[config.mk]
export PLATFORM = asap7
export DESIGN_NAME = instr_sequencer_flat
export DESIGN_NICKNAME = d
export VERILOG_FILES = /design/src/rtl/instr_sequencer_if.sv /design/src/rtl/instr_sequencer.sv /design/src/flat_wrapper.sv
export SDC_FILE = /design/constraint.sdc
export NUM_CORES = 1
export LEC_CHECK = 0
export ABC_CLOCK_PERIOD_IN_PS = 380
export BUFFER_PORTS_ARGS = -buffer_cell BUFx4_ASAP7_75t_R
export CORE_MARGIN = 0.5
export CORE_UTILIZATION = 52
export CORNER = TC
export DETAILED_ROUTE_END_ITERATION = 12
export GPL_ROUTABILITY_DRIVEN = 0
export PLACE_DENSITY = 0.79
export SLEW_MARGIN = 10
export SYNTH_ARGS = -nofsm -noshare
export SYNTH_HDL_FRONTEND = slang
export SYNTH_SLANG_ARGS = --single-unit
[constraint.sdc]
# times in ps, capacitances in fF
create_clock -name clk -period 380 [get_ports clk]
set_input_delay 38 -clock clk [delete_from_list [all_inputs] [get_ports clk]]
set_output_delay 38 -clock clk [all_outputs]
set_load 1 [all_outputs]
[src/rtl/instr_sequencer_if.sv]
// Handshake and strobe bundle between the instruction sequencer and the datapath.
// master: the sequencer side; slave: the datapath / memory side.
interface instr_sequencer_if #(
    parameter int unsigned CNT_W = 16
);
    logic [4:0]       instr_i;
    logic             imem_ready_i;
    logic             dmem_ready_i;
    logic             alu_done_i;
    logic             cond_i;
    logic             resume_i;
    logic             imem_req_o;
    logic             ir_we_o;
    logic             pc_we_o;
    logic             pc_sel_o;
    logic             reg_we_o;
    logic             flags_we_o;
    logic             dmem_re_o;
    logic             dmem_we_o;
    logic             alu_start_o;
    logic             busy_o;
    logic             retire_o;
    logic [CNT_W-1:0] retired_o;
    logic             err_o;

    modport master (
        input  instr_i, imem_ready_i, dmem_ready_i, alu_done_i, cond_i, resume_i,
        output imem_req_o, ir_we_o, pc_we_o, pc_sel_o, reg_we_o, flags_we_o,
               dmem_re_o, dmem_we_o, alu_start_o, busy_o, retire_o, retired_o, err_o
    );

    modport slave (
        output instr_i, imem_ready_i, dmem_ready_i, alu_done_i, cond_i, resume_i,
        input  imem_req_o, ir_we_o, pc_we_o, pc_sel_o, reg_we_o, flags_we_o,
               dmem_re_o, dmem_we_o, alu_start_o, busy_o, retire_o, retired_o, err_o
    );
endinterface

[src/rtl/instr_sequencer.sv]
// Multi-cycle instruction sequencer: fetch / decode / execute / memory-wait /
// ALU-wait / wait-for-event, with strobe generation and a retired-instruction count.
// Strobes are decodes of the state, the latched IR and the handshake inputs.
// Opcode map {op,inst}: 00_00 SAL, 00_11 SIG, 00_01/00_10 NOP, 01_xx ESP,
// 10_00 GDR, 10_01 CAR, 10_10 MOVR/MOVI, 10_11 CMPR/CMPI,
// 11_00 SUM/DDR, 11_01 RES, 11_10 MOD, 11_11 MUL; imm only steers the datapath.
// Optional macro SEQ_TIMEOUT_EN adds a wait watchdog that parks the block in ERR.
module instr_sequencer #(
    parameter int unsigned CNT_W          = 16,
    parameter int unsigned TIMEOUT_CYCLES = 255
) (
    input logic               clk,
    input logic               rst_n,
    instr_sequencer_if.master bus
);
    typedef enum logic [2:0] {
        IDLE, FETCH, DECODE, EXEC, MEMWAIT, ALUWAIT, WAITEV, ERR
    } state_t;

    state_t           state_q, state_d;
    logic [4:0]       ir_q;
    logic [CNT_W-1:0] retired_q;
    logic [1:0]       op, inst;
    logic             imm_unused;
    logic             is_mem, is_mul, is_esp;
    logic             timeout_c;
    logic             imem_req_c, ir_we_c, pc_we_c, pc_sel_c, reg_we_c, flags_we_c;
    logic             dmem_re_c, dmem_we_c, alu_start_c, retire_c;

    assign op         = ir_q[4:3];
    assign inst       = ir_q[2:1];
    assign imm_unused = ir_q[0];
    assign is_mem     = (op == 2'b10) && !inst[1];
    assign is_mul     = (op == 2'b11) && inst[1];
    assign is_esp     = (op == 2'b01);

`ifdef SEQ_TIMEOUT_EN
    localparam int unsigned TO_W = (TIMEOUT_CYCLES > 1) ? $clog2(TIMEOUT_CYCLES) : 1;
    logic [TO_W-1:0] wait_cnt_q;
    logic            counting_c;

    assign counting_c = (state_q == FETCH) || (state_q == MEMWAIT) || (state_q == ALUWAIT);

    // Wait-cycle counter; restarts whenever the state changes, idle outside bounded waits
    always_ff @(posedge clk or negedge rst_n) begin
        if (!rst_n) begin
            wait_cnt_q <= '0;
        end else if ((state_d != state_q) || !counting_c) begin
            wait_cnt_q <= '0;
        end else begin
            wait_cnt_q <= wait_cnt_q + TO_W'(1);
        end
    end

    assign timeout_c = counting_c && (wait_cnt_q == TO_W'(TIMEOUT_CYCLES - 1));
    assign bus.err_o = (state_q == ERR);
`else
    localparam int unsigned timeout_unused = TIMEOUT_CYCLES;
    assign timeout_c = 1'b0;
    assign bus.err_o = 1'b0;
`endif

    // State register
    always_ff @(posedge clk or negedge rst_n) begin
        if (!rst_n) begin
            state_q <= IDLE;
        end else begin
            state_q <= state_d;
        end
    end

    // Instruction register, loaded on the accepted fetch
    always_ff @(posedge clk or negedge rst_n) begin
        if (!rst_n) begin
            ir_q <= '0;
        end else if (ir_we_c) begin
            ir_q <= bus.instr_i;
        end
    end

    // Retired-instruction counter, free-running wrap
    always_ff @(posedge clk or negedge rst_n) begin
        if (!rst_n) begin
            retired_q <= '0;
        end else if (retire_c) begin
            retired_q <= retired_q + CNT_W'(1);
        end
    end

    // Next-state and strobe decode
    always_comb begin
        state_d     = state_q;
        imem_req_c  = 1'b0;
        ir_we_c     = 1'b0;
        pc_we_c     = 1'b0;
        pc_sel_c    = 1'b0;
        reg_we_c    = 1'b0;
        flags_we_c  = 1'b0;
        dmem_re_c   = 1'b0;
        dmem_we_c   = 1'b0;
        alu_start_c = 1'b0;
        retire_c    = 1'b0;
        case (state_q)
            IDLE: state_d = FETCH;
            FETCH: begin
                imem_req_c = 1'b1;
                if (bus.imem_ready_i) begin
                    ir_we_c = 1'b1;
                    state_d = DECODE;
                end else if (timeout_c) begin
                    state_d = ERR;
                end
            end
            DECODE: begin
                if (is_mem) begin
                    state_d = MEMWAIT;
                end else if (is_esp) begin
                    state_d = WAITEV;
                end else begin
                    state_d = EXEC;
                end
            end
            EXEC: begin
                if (is_mul) begin
                    alu_start_c = 1'b1;
                    state_d     = ALUWAIT;
                end else begin
                    pc_we_c  = 1'b1;
                    retire_c = 1'b1;
                    state_d  = FETCH;
                    case (op)
                        2'b00: begin
                            if (inst == 2'b00) begin
                                pc_sel_c = 1'b1;
                            end else if (inst == 2'b11) begin
                                pc_sel_c = bus.cond_i;
                            end
                        end
                        2'b10: begin
                            reg_we_c   = (inst == 2'b10);
                            flags_we_c = (inst == 2'b11);
                        end
                        2'b11: reg_we_c = 1'b1;
                        default: ;
                    endcase
                end
            end
            MEMWAIT: begin
                dmem_re_c = inst[0];
                dmem_we_c = !inst[0];
                if (bus.dmem_ready_i) begin
                    pc_we_c  = 1'b1;
                    retire_c = 1'b1;
                    reg_we_c = inst[0];
                    state_d  = FETCH;
                end else if (timeout_c) begin
                    state_d = ERR;
                end
            end
            ALUWAIT: begin
                if (bus.alu_done_i) begin
                    reg_we_c = 1'b1;
                    pc_we_c  = 1'b1;
                    retire_c = 1'b1;
                    state_d  = FETCH;
                end else if (timeout_c) begin
                    state_d = ERR;
                end
            end
            WAITEV: begin
                if (bus.resume_i) begin
                    pc_we_c  = 1'b1;
                    retire_c = 1'b1;
                    state_d  = FETCH;
                end
            end
            ERR: state_d = ERR;
            default: state_d = IDLE;
        endcase
    end

    assign bus.imem_req_o  = imem_req_c;
    assign bus.ir_we_o     = ir_we_c;
    assign bus.pc_we_o     = pc_we_c;
    assign bus.pc_sel_o    = pc_sel_c;
    assign bus.reg_we_o    = reg_we_c;
    assign bus.flags_we_o  = flags_we_c;
    assign bus.dmem_re_o   = dmem_re_c;
    assign bus.dmem_we_o   = dmem_we_c;
    assign bus.alu_start_o = alu_start_c;
    assign bus.retire_o    = retire_c;
    assign bus.busy_o      = (state_q != IDLE);
    assign bus.retired_o   = retired_q;
endmodule

[src/flat_wrapper.sv]
// flat-port wrapper written by rule: the top's interface ports become plain ports
module instr_sequencer_flat 
#(
    parameter int unsigned CNT_W          = 16,
    parameter int unsigned TIMEOUT_CYCLES = 255
)
  (clk, rst_n, bus_instr_i, bus_imem_ready_i, bus_dmem_ready_i, bus_alu_done_i, bus_cond_i, bus_resume_i, bus_imem_req_o, bus_ir_we_o, bus_pc_we_o, bus_pc_sel_o, bus_reg_we_o, bus_flags_we_o, bus_dmem_re_o, bus_dmem_we_o, bus_alu_start_o, bus_busy_o, bus_retire_o, bus_retired_o, bus_err_o);
  instr_sequencer_if #(.CNT_W(CNT_W)) bus_i ();
  input logic clk;
  input logic rst_n;
  input wire logic [$bits(bus_i.instr_i)-1:0] bus_instr_i;
  input wire logic [$bits(bus_i.imem_ready_i)-1:0] bus_imem_ready_i;
  input wire logic [$bits(bus_i.dmem_ready_i)-1:0] bus_dmem_ready_i;
  input wire logic [$bits(bus_i.alu_done_i)-1:0] bus_alu_done_i;
  input wire logic [$bits(bus_i.cond_i)-1:0] bus_cond_i;
  input wire logic [$bits(bus_i.resume_i)-1:0] bus_resume_i;
  output wire logic [$bits(bus_i.imem_req_o)-1:0] bus_imem_req_o;
  output wire logic [$bits(bus_i.ir_we_o)-1:0] bus_ir_we_o;
  output wire logic [$bits(bus_i.pc_we_o)-1:0] bus_pc_we_o;
  output wire logic [$bits(bus_i.pc_sel_o)-1:0] bus_pc_sel_o;
  output wire logic [$bits(bus_i.reg_we_o)-1:0] bus_reg_we_o;
  output wire logic [$bits(bus_i.flags_we_o)-1:0] bus_flags_we_o;
  output wire logic [$bits(bus_i.dmem_re_o)-1:0] bus_dmem_re_o;
  output wire logic [$bits(bus_i.dmem_we_o)-1:0] bus_dmem_we_o;
  output wire logic [$bits(bus_i.alu_start_o)-1:0] bus_alu_start_o;
  output wire logic [$bits(bus_i.busy_o)-1:0] bus_busy_o;
  output wire logic [$bits(bus_i.retire_o)-1:0] bus_retire_o;
  output wire logic [$bits(bus_i.retired_o)-1:0] bus_retired_o;
  output wire logic [$bits(bus_i.err_o)-1:0] bus_err_o;
  assign bus_i.instr_i = bus_instr_i;
  assign bus_i.imem_ready_i = bus_imem_ready_i;
  assign bus_i.dmem_ready_i = bus_dmem_ready_i;
  assign bus_i.alu_done_i = bus_alu_done_i;
  assign bus_i.cond_i = bus_cond_i;
  assign bus_i.resume_i = bus_resume_i;
  assign bus_imem_req_o = bus_i.imem_req_o;
  assign bus_ir_we_o = bus_i.ir_we_o;
  assign bus_pc_we_o = bus_i.pc_we_o;
  assign bus_pc_sel_o = bus_i.pc_sel_o;
  assign bus_reg_we_o = bus_i.reg_we_o;
  assign bus_flags_we_o = bus_i.flags_we_o;
  assign bus_dmem_re_o = bus_i.dmem_re_o;
  assign bus_dmem_we_o = bus_i.dmem_we_o;
  assign bus_alu_start_o = bus_i.alu_start_o;
  assign bus_busy_o = bus_i.busy_o;
  assign bus_retire_o = bus_i.retire_o;
  assign bus_retired_o = bus_i.retired_o;
  assign bus_err_o = bus_i.err_o;
  instr_sequencer #(.CNT_W(CNT_W), .TIMEOUT_CYCLES(TIMEOUT_CYCLES)) u_core (.clk(clk), .rst_n(rst_n), .bus(bus_i));
endmodule
==> results.cfg, run 1 <==
[global_route]
grtUsageTotal = 0.0853
overflow = 0
grt_pass1_wl_microns = 557
grt_pass1_vias = 1386
grt_max_degree = 24

[setup_path]
r2r_cells = 6
start_kind = flop
crit_type = reg -> out
cp.arrival_ps = 316
rr_endpoint = u_core.bus.retired_o[6]
worstPathRequired_ps = 342
cp-end-kind = primary output
cp-endpoint = bus_retire_o
timing.rr.start = u_core.state_q[0]
cp-startpoint = u_core.state_q[0]
critical_path.max_fanout = 17
reg2reg_slack_ps = 66

[floorplan]
fp.coreArea_sq_um = 36.6
die_w_microns = 7.22
rows = 22
start_util = 0.551
die_y_microns = 7.22
ios = 40
die_area_sq_um = 52.2

[routing]
wl_m2_microns = 108
first_pass_iters = 2
wl_per_cell_microns = 1.34
ant_nets = 0
drt_wl_total_microns = 333
drt_first_iter_violations = 10
dr_wl_m4_microns = 34
viasPerCell = 5.74
vias = 1423
remaining_drc_errors = 0
wl_m3_microns = 177

[logic_synthesis]
avgSynthCellArea_sq_um = 0.137
yosysTopAreaCell = DFFASRHQNx1
synth_top_area_share = 0.433
synth_cell_types = 29
synthTopCellsByArea = DFFASRHQNx1 43%, XNOR2x1 6.1%, INVx1 5.9%
yosys_most_used_dff = DFFASRHQNx1
syn_area_sq_um = 20.1
ys_seq_area_frac = 0.433
async_flop_share = 1.00
yosysWarnings = 1
synth-seq-cells = 23
synthCells = 147

[cells_and_area]
n_antenna_cell = 0
fin_cells = 248
area_growth_pct = 28.6
fin_nets = 217
drive_gt1_frac = 0.343

[cts]
cts_root_buf = BUFx2
clk_latency_ps = 48
clk_pin_slew_worst_paths_ps = 37
clock-sinks = 23
ctsResizeCount = 0
h-tree-depth = 1
cts_tree = built
cts_buffer_depth = 2
numCtsBuffers = 3

[place]
dp.final_hpwl_microns = 269
post-place-cells = 243
port_buffers = 37
place_ws_ps = 73.5

[sta]
final_max_slew_viol_count = 0
period_needed_ps = 354
max_freq_mhz = 2820
rsz0062_at_grt = false
setup-tns-final_ps = 0
whs_ps = 4.99
finalSetupViolCount = 0
worstMarginPinSlew_ps = 75.7
setup_ws_ps = 25.6
post-route-period-util = 0.933
hold_viol = 0
maxSlewHeadroom = 0.763
skew_ps = 4.48

[pwr]
ir_worst_vdd_mv = 4.22
seqPwrFrac = 0.359
p_total_mw = 0.317
power.density_mw_per_mm2 = 12300
p_leak_nw = 20.7
p_sw_frac = 0.394
clkPwrFrac = 0.098
p_int_mw = 0.192
power_frac_comb = 0.543
p_switching_mw = 0.125

[min_path]
hp-class = in -> async

[run]
drv_cap = 0

[run_status]
outcome = complete, no violations
logic make-up (layout without fill, tap and decap cells):
kind of cell / Yosys count / in the layout / synth area share
buffers and inverters: 37 / 72 / 0.101
flip-flops: 23 / 23 / 0.433
AO/OA/AOI/OAI: 23 / 23 / 0.129
other: 2 / 24 / 0.00434
AND/OR/NAND/NOR: 49 / 49 / 0.224
XOR/XNOR: 13 / 13 / 0.109
cell usage after synthesis (2+ instances only):
cell type and n:
NOR2x1 3, OA22x2 2, OA21x2 6, AO32x1 2, AO21x1 7, AND4x1 2
BUFx2 5, OR3x1 7, XNOR2x2 6, OR2x2 5, INVx1 27, AND3x1 12
AND2x2 6, BUFx3 2, NAND2x1 4, OR4x1 7, DFFASRHQNx1 23, OAI22x1 2
XNOR2x1 7, OR5x1 2, OAI21x1 2
state kept, by name, summed over array words and instances, names as in the netlist:
register and count:
u_core.ir_q 4, u_core.state_q 3, u_core.bus.retired_o 16
layout by cell type (no fill, tap or decap):
master and instances:
OAI21x1 2, AND4x1 2, INVx2 1, AOI21x1 1
BUFx2 5, AO21x1 7, BUFx4 37, OR3x1 7
AO32x1 2, TIELOx1 1, NOR2x1 3, OR4x1 7
AOI221x1 1, DFFASRHQNx1 23, XNOR2x1 7, NAND2x1 4
XNOR2x2 6, OR2x2 5, OR5x1 2, INVx1 27
OAI22x1 2, AND3x1 12, OA22x2 2, TIEHIx1 23
OA21x2 6, BUFx3 2, AND5x1 1, AND2x2 6
layer usage:
metal,vias to the layer above,track usage,share of wire
M7,-,0,0
M6,0,0,0
M5,0,0.0361,0.039
M4,17,0.0216,0.10
M3,107,0.186,0.53
M2,743,0.171,0.32
M1,556,-,-
power groups by stage:
stage               sequential (mW)  combinational [mW]  clock (mW)
floorplan                     0.108               0.135           0
finish                        0.114               0.172      0.0312
global route                  0.116               0.179      0.0342
global placement              0.116               0.170           0
CTS                           0.114               0.173      0.0322
detailed placement            0.116               0.172           0
worst min-delay path by stage:
stage                     start                        to  slack [ps]  cells past startpoint
after floorplan           rst_n   u_core.bus.retired_o[0]          17                      0
after global placement    rst_n  u_core.bus.retired_o[15]          50                      1
after detailed placement  rst_n  u_core.bus.retired_o[12]          50                      1
after CTS                 rst_n  u_core.bus.retired_o[12]           6                      2
after global routing      rst_n  u_core.bus.retired_o[12]           4                      2
final                     rst_n  u_core.bus.retired_o[12]           5                      2
what timing repair did:
action | 4_1_cts | 5_1_grt
setup buffers | 0 | 0
hold buffers | 1 | 0
hold endpoints to repair | 23 | 0
per-stage QoR:
stage | instance area (sq um) | utilization
2_1_floorplan | 21.1 | -
3_3_place_gp | 25.5 | 0.698
3_5_place_dp | 25.5 | 0.698
4_1_cts | 25.9 | 0.708
5_1_grt | 25.9 | 0.708
6_report | 25.9 | 0.708
worst max-delay path, stage by stage, from the launching register on:
cell,delay (ps)
DFFASRHQNx1,94
INVx2,26
AND3x1,41
AOI221x1,22
BUFx3,37
INVx1,18
BUFx4,27
cell type report:
class / instances / area (sq um)
clock buffer: 4 / 0.292
fill: 205 / 10.7
inverter: 28 / 1.24
multi-input combinational: 85 / 9.29
sequential: 23 / 8.72
tap: 44 / 1.28
tie: 24 / 1.05
timing repair buffer: 40 / 4.02
Power figures use the tool's default switching activity.
==> inputs of run 2 (changes only) <==
--- a/config.mk
+++ b/config.mk
@@ -5,14 +5,14 @@
 export SDC_FILE = /design/constraint.sdc
 export NUM_CORES = 1
 export LEC_CHECK = 0
-export ABC_CLOCK_PERIOD_IN_PS = 380
+export ABC_CLOCK_PERIOD_IN_PS = 290
 export BUFFER_PORTS_ARGS = -buffer_cell BUFx4_ASAP7_75t_R
 export CORE_MARGIN = 0.5
-export CORE_UTILIZATION = 52
+export CORE_UTILIZATION = 48
 export CORNER = TC
 export DETAILED_ROUTE_END_ITERATION = 12
 export GPL_ROUTABILITY_DRIVEN = 0
-export PLACE_DENSITY = 0.79
+export PLACE_DENSITY = 0.77
 export SLEW_MARGIN = 10
 export SYNTH_ARGS = -nofsm -noshare
 export SYNTH_HDL_FRONTEND = slang
==> constraint.sdc (replaced) <==
# times in ps, capacitances in fF
create_clock -name clk -period 290 [get_ports clk]
set_input_delay 29 -clock clk [delete_from_list [all_inputs] [get_ports clk]]
set_output_delay 29 -clock clk [all_outputs]
set_load 1 [all_outputs]
==> results.cfg, run 2 (synthesized netlist as in run 1, its figures left out) <==
[run_status]
outcome = finished, violations left
violations = negative setup slack

[floorplan]
fp.coreArea_sq_um = 39.9
die_area_sq_um = 55.9
die_y_microns = 7.48
rows = 23
start_util = 0.505
ios = 40
die_w_microns = 7.48

[cts]
clk_latency_ps = 50
clk_pin_slew_worst_paths_ps = 39
numCtsBuffers = 3
clock-sinks = 23
cts_buffer_depth = 2
h-tree-depth = 1
cts_tree = built
cts_root_buf = BUFx2

[setup_path]
max_stage_delay_ps = 72
cp.buffers_inverters = 3
critical_path.max_fanout = 15
worstPathRequired_ps = 322
worstPathCellList = INVx2, AND3x2, AOI221x1, BUFx6f, BUFx12f, OR4x1, XNOR2x2
cp_slowest_cell = DFFASRHQNx1
crit_type = reg -> reg
critPathTopFamily = simple AND/OR/NAND/NOR gates
start_kind = flop
reg2reg_slack_ps = -3
cp.arrival_ps = 325
cp-end-kind = flop

[sta]
max_freq_mhz = 3420
post-route-period-util = 1.01
period_needed_ps = 293
setup_ws_ps = -2.68
worstMarginPinSlew_ps = 104
maxSlewHeadroom = 0.676
final_max_slew_viol_count = 0
finalSetupViolCount = 3
skew_ps = 6.02
rsz0062_at_grt = true
hold_viol = 0

[cells_and_area]
largest_reg_flops = 16
mostFrequentLayoutCells = 34 x BUFx4, 25 x INVx1, 23 x DFFASRHQNx1, 23 x TIEHIx1, 18 x BUFx3
final_common_cell = BUFx4
nFillCells = 219
fin_cells = 271
area_growth_pct = 42.3
drive_gt1_frac = 0.431
fin_nets = 238
n_antenna_cell = 0

[routing]
first_pass_iters = 3
drt_first_iter_violations = 28
viasPerCell = 5.79
ant_nets = 0
wl_per_cell_microns = 1.38
drt_wl_total_microns = 373
remaining_drc_errors = 0
vias = 1569

[place]
port_buffers = 37
post-place-cells = 252
dp.final_hpwl_microns = 281

[pwr]
power.density_mw_per_mm2 = 17500
ir_worst_vdd_mv = 5.20
p_leak_nw = 25.1
p_total_mw = 0.501

[global_route]
grtUsageTotal = 0.0864
grt_pass1_wl_microns = 632
grt_max_degree = 24
overflow = 0
grt_pass1_vias = 1578

[min_path]
hp-class = in -> reg

[run]
drv_cap = 0
run 2: path summary, 6_finish.rpt:
path	start	to	depth (start not counted)
setup / recovery	u_core.state_q[0]	u_core.bus.retired_o[6]	7
min in group asynchronous	rst_n	u_core.bus.retired_o[3]	3
hold / removal	bus_instr_i[2]	u_core.ir_q[2]	3
max in group asynchronous	rst_n	u_core.bus.retired_o[10]	3
hold reg to reg	u_core.bus.retired_o[15]	u_core.bus.retired_o[15]	2
setup reg to reg	u_core.state_q[0]	u_core.bus.retired_o[6]	7
run 2: what timing repair did:
item	4_1_cts	5_1_grt
setup buffers	8	5
hold endpoints to repair	23	0
endpoints found under the setup margin	3	11
gates resized for setup	7	13
hold buffers	2	0
pin swaps	3	8
run 2: worst reg2reg max path, stage by stage (launching register included):
cell	delay, ps
DFFASRHQNx1	72
INVx2	21
AND3x2	39
AOI221x1	25
BUFx6f	27
BUFx12f	20
OR4x1	41
XNOR2x2	30
run 2: area by class of cell:
cell class              count  area [sq um]  area share
clock buffers               4         0.292      0.0102
inverters                  28          1.30      0.0453
multi-input cells          85          9.65       0.337
flip-flops and latches     23          8.72       0.304
well taps                  46          1.34      0.0468
tie cells                  24          1.05      0.0366
repair buffers             61          6.30       0.220
run 2: stage by stage:
stage | cell area [sq um] | hold slack [ps] | TNS (ps) | worst slack, ps | utilization
2_1_floorplan | 21.1 | 7.84 | -22.1 | -8.78 | -
3_3_place_gp | 26.3 | 40.7 | 0 | 14.1 | 0.659
3_5_place_dp | 26.3 | 41.4 | 0 | 11.9 | 0.659
4_1_cts | 27.7 | 15.4 | -19.8 | -5.16 | 0.693
5_1_grt | 28.6 | 13.8 | -66.2 | -11.2 | 0.718
6_report | 28.6 | 15.9 | -3.47 | -2.68 | 0.718
run 2: metal layers:
layer | vias up | wire length, microns | track usage
M1 | 604 | - | -
M2 | 850 | 128 | 0.177
M3 | 82 | 200 | 0.186
M4 | 33 | 27 | 0.0310
M5 | 0 | 16 | 0.0272
M6 | 0 | 0 | 0
M7 | - | 0 | 0
run 2: report_power, final:
part,switching [mW],internal [mW]
combinational,0.138,0.184
clock,0.0272,0.0141
sequential,0.0223,0.115
total,0.187,0.313
==> inputs of run 3 (changes only) <==
--- a/config.mk
+++ b/config.mk
@@ -13,6 +13,7 @@
 export DETAILED_ROUTE_END_ITERATION = 12
 export GPL_ROUTABILITY_DRIVEN = 0
 export PLACE_DENSITY = 0.77
+export SETUP_SLACK_MARGIN = 10.0
 export SLEW_MARGIN = 10
 export SYNTH_ARGS = -nofsm -noshare
 export SYNTH_HDL_FRONTEND = slang
==> results.cfg, run 3 (synthesized netlist as in run 1, its figures left out) <==
[setup_path]
critPathTopFamily = buffers and inverters
cp-end-kind = flop
crit_type = reg -> reg
worstPathCellList = BUFx6f, AND2x4, AO21x1, AOI221x1, BUFx6f, BUFx6f, OR4x1, XNOR2x2
crit_top_cell = BUFx6f
max_stage_delay_ps = 74
cp.buffers_inverters = 3
start_kind = flop
critical_path.max_fanout = 16
cp.arrival_ps = 328
cp_slowest_cell = DFFASRHQNx1
worstPathRequired_ps = 324

[run_status]
violations = negative setup slack
outcome = finished, violations left

[cts]
cts_buffer_depth = 2
cts_tree = built
cts_root_buf = BUFx2
numCtsBuffers = 3
clock-sinks = 23
h-tree-depth = 1
clk_pin_slew_worst_paths_ps = 37
clk_latency_ps = 49

[floorplan]
die_y_microns = 7.48
die_w_microns = 7.48
fp.coreArea_sq_um = 39.9
rows = 23
die_area_sq_um = 55.9
start_util = 0.505
ios = 40

[sta]
worstMarginPinSlew_ps = 99.9
maxSlewHeadroom = 0.688
max_freq_mhz = 3400
setup-tns-final_ps = -24.7
setup_ws_ps = -3.89
period_needed_ps = 294
finalSetupViolCount = 7
final_max_slew_viol_count = 0
hold_viol = 0
rsz0062_at_grt = true
skew_ps = 4.97
post-route-period-util = 1.01

[routing]
dr_wl_m4_microns = 29
remaining_drc_errors = 0
wl_m3_microns = 214
viasPerCell = 5.96
vias = 1621
first_pass_iters = 2
wl_m2_microns = 126
wl_per_cell_microns = 1.43
drt_wl_total_microns = 388
drt_first_iter_violations = 24
ant_nets = 0

[global_route]
overflow = 0
grt_pass1_vias = 1568
grt_pass1_wl_microns = 649
grt_max_degree = 24
grtUsageTotal = 0.0868

[cells_and_area]
area_growth_pct = 44.0
design_area_sq_um = 29.0
mostFrequentLayoutCells = 32 x BUFx4, 23 x INVx1, 23 x DFFASRHQNx1, 23 x TIEHIx1, 17 x BUFx3
nFillCells = 201
drive_gt1_frac = 0.438
n_antenna_cell = 0
largest_reg_flops = 16
final_common_cell = BUFx4
fin_nets = 239

[place]
postPlaceCellArea_sq_um = 26.4
dp.final_hpwl_microns = 286
port_buffers = 37

[pwr]
power.density_mw_per_mm2 = 17400
p_leak_nw = 25.8
ir_worst_vdd_mv = 5.49

[min_path]
hp-class = in -> reg

[run]
drv_cap = 0
## run 3: power breakdown
part	switching (mW)	internal, mW
sequential	0.0237	0.115
clock	0.0275	0.0141
combinational	0.138	0.187
## run 3: worst min-delay path: cells and delay by family
| kind | cells | cell delay (ps) |
|---|---|---|
| simple gates | 1 | 16 |
| buf+inv | 1 | 22 |
| compound gates | 1 | 17 |
## run 3: area by class of cell
class | count | area (sq um) | area share
tie | 24 | 1.05 | 0.0362
timing repair buffer | 62 | 6.56 | 0.226
sequential | 23 | 8.72 | 0.301
multi-input combinational | 85 | 9.70 | 0.335
tap | 46 | 1.34 | 0.0463
clock buffer | 4 | 0.292 | 0.0101
inverter | 28 | 1.33 | 0.0458
## run 3: routing by layer
layer / vias to the layer above / share of wire / GRT usage
M5: 0 / 0.044 / 0.0311
M6: 0 / 0 / 0
M2: 874 / 0.32 / 0.178
M4: 33 / 0.075 / 0.0207
M1: 603 / - / -
M7: - / 0 / 0
M3: 111 / 0.55 / 0.192
## run 3: final timing paths
check | cells past startpoint | from | to | slack, ps
max in group asynchronous | 3 | rst_n | u_core.bus.retired_o[1] | 236
worst max-delay path | 8 | u_core.state_q[1] | u_core.bus.retired_o[3] | -4
worst min register to register | 2 | u_core.bus.retired_o[15] | u_core.bus.retired_o[15] | 65
worst min-delay path | 3 | bus_instr_i[2] | u_core.ir_q[2] | 15
min in group asynchronous | 3 | rst_n | u_core.bus.retired_o[9] | 24
worst max register to register | 8 | u_core.state_q[1] | u_core.bus.retired_o[3] | -4
## run 3: stage by stage
| step | hold WS [ps] | cells | util | power [mW] | setup slack [ps] |
|---|---|---|---|---|---|
| floorplan | 7.84 | 169 | - | 0.324 | -8.76 |
| global placement | 40.7 | 252 | 0.663 | 0.397 | 13.1 |
| detailed placement | 41.1 | 252 | 0.663 | 0.402 | 9.76 |
| CTS | 14.6 | 267 | 0.706 | 0.482 | -4.38 |
| global route | 13.1 | 272 | 0.726 | 0.520 | -13.6 |
| finish | 15.1 | 272 | 0.726 | 0.506 | -3.89 |
## run 3: repair_timing
action                                  CTS  global route
endpoints found under the setup margin   10            21
setup buffers                             9             5
endpoints found under the hold margin    23             0
pin swaps                                 6             5
hold buffers                              2             0
gates resized for setup                  15            11
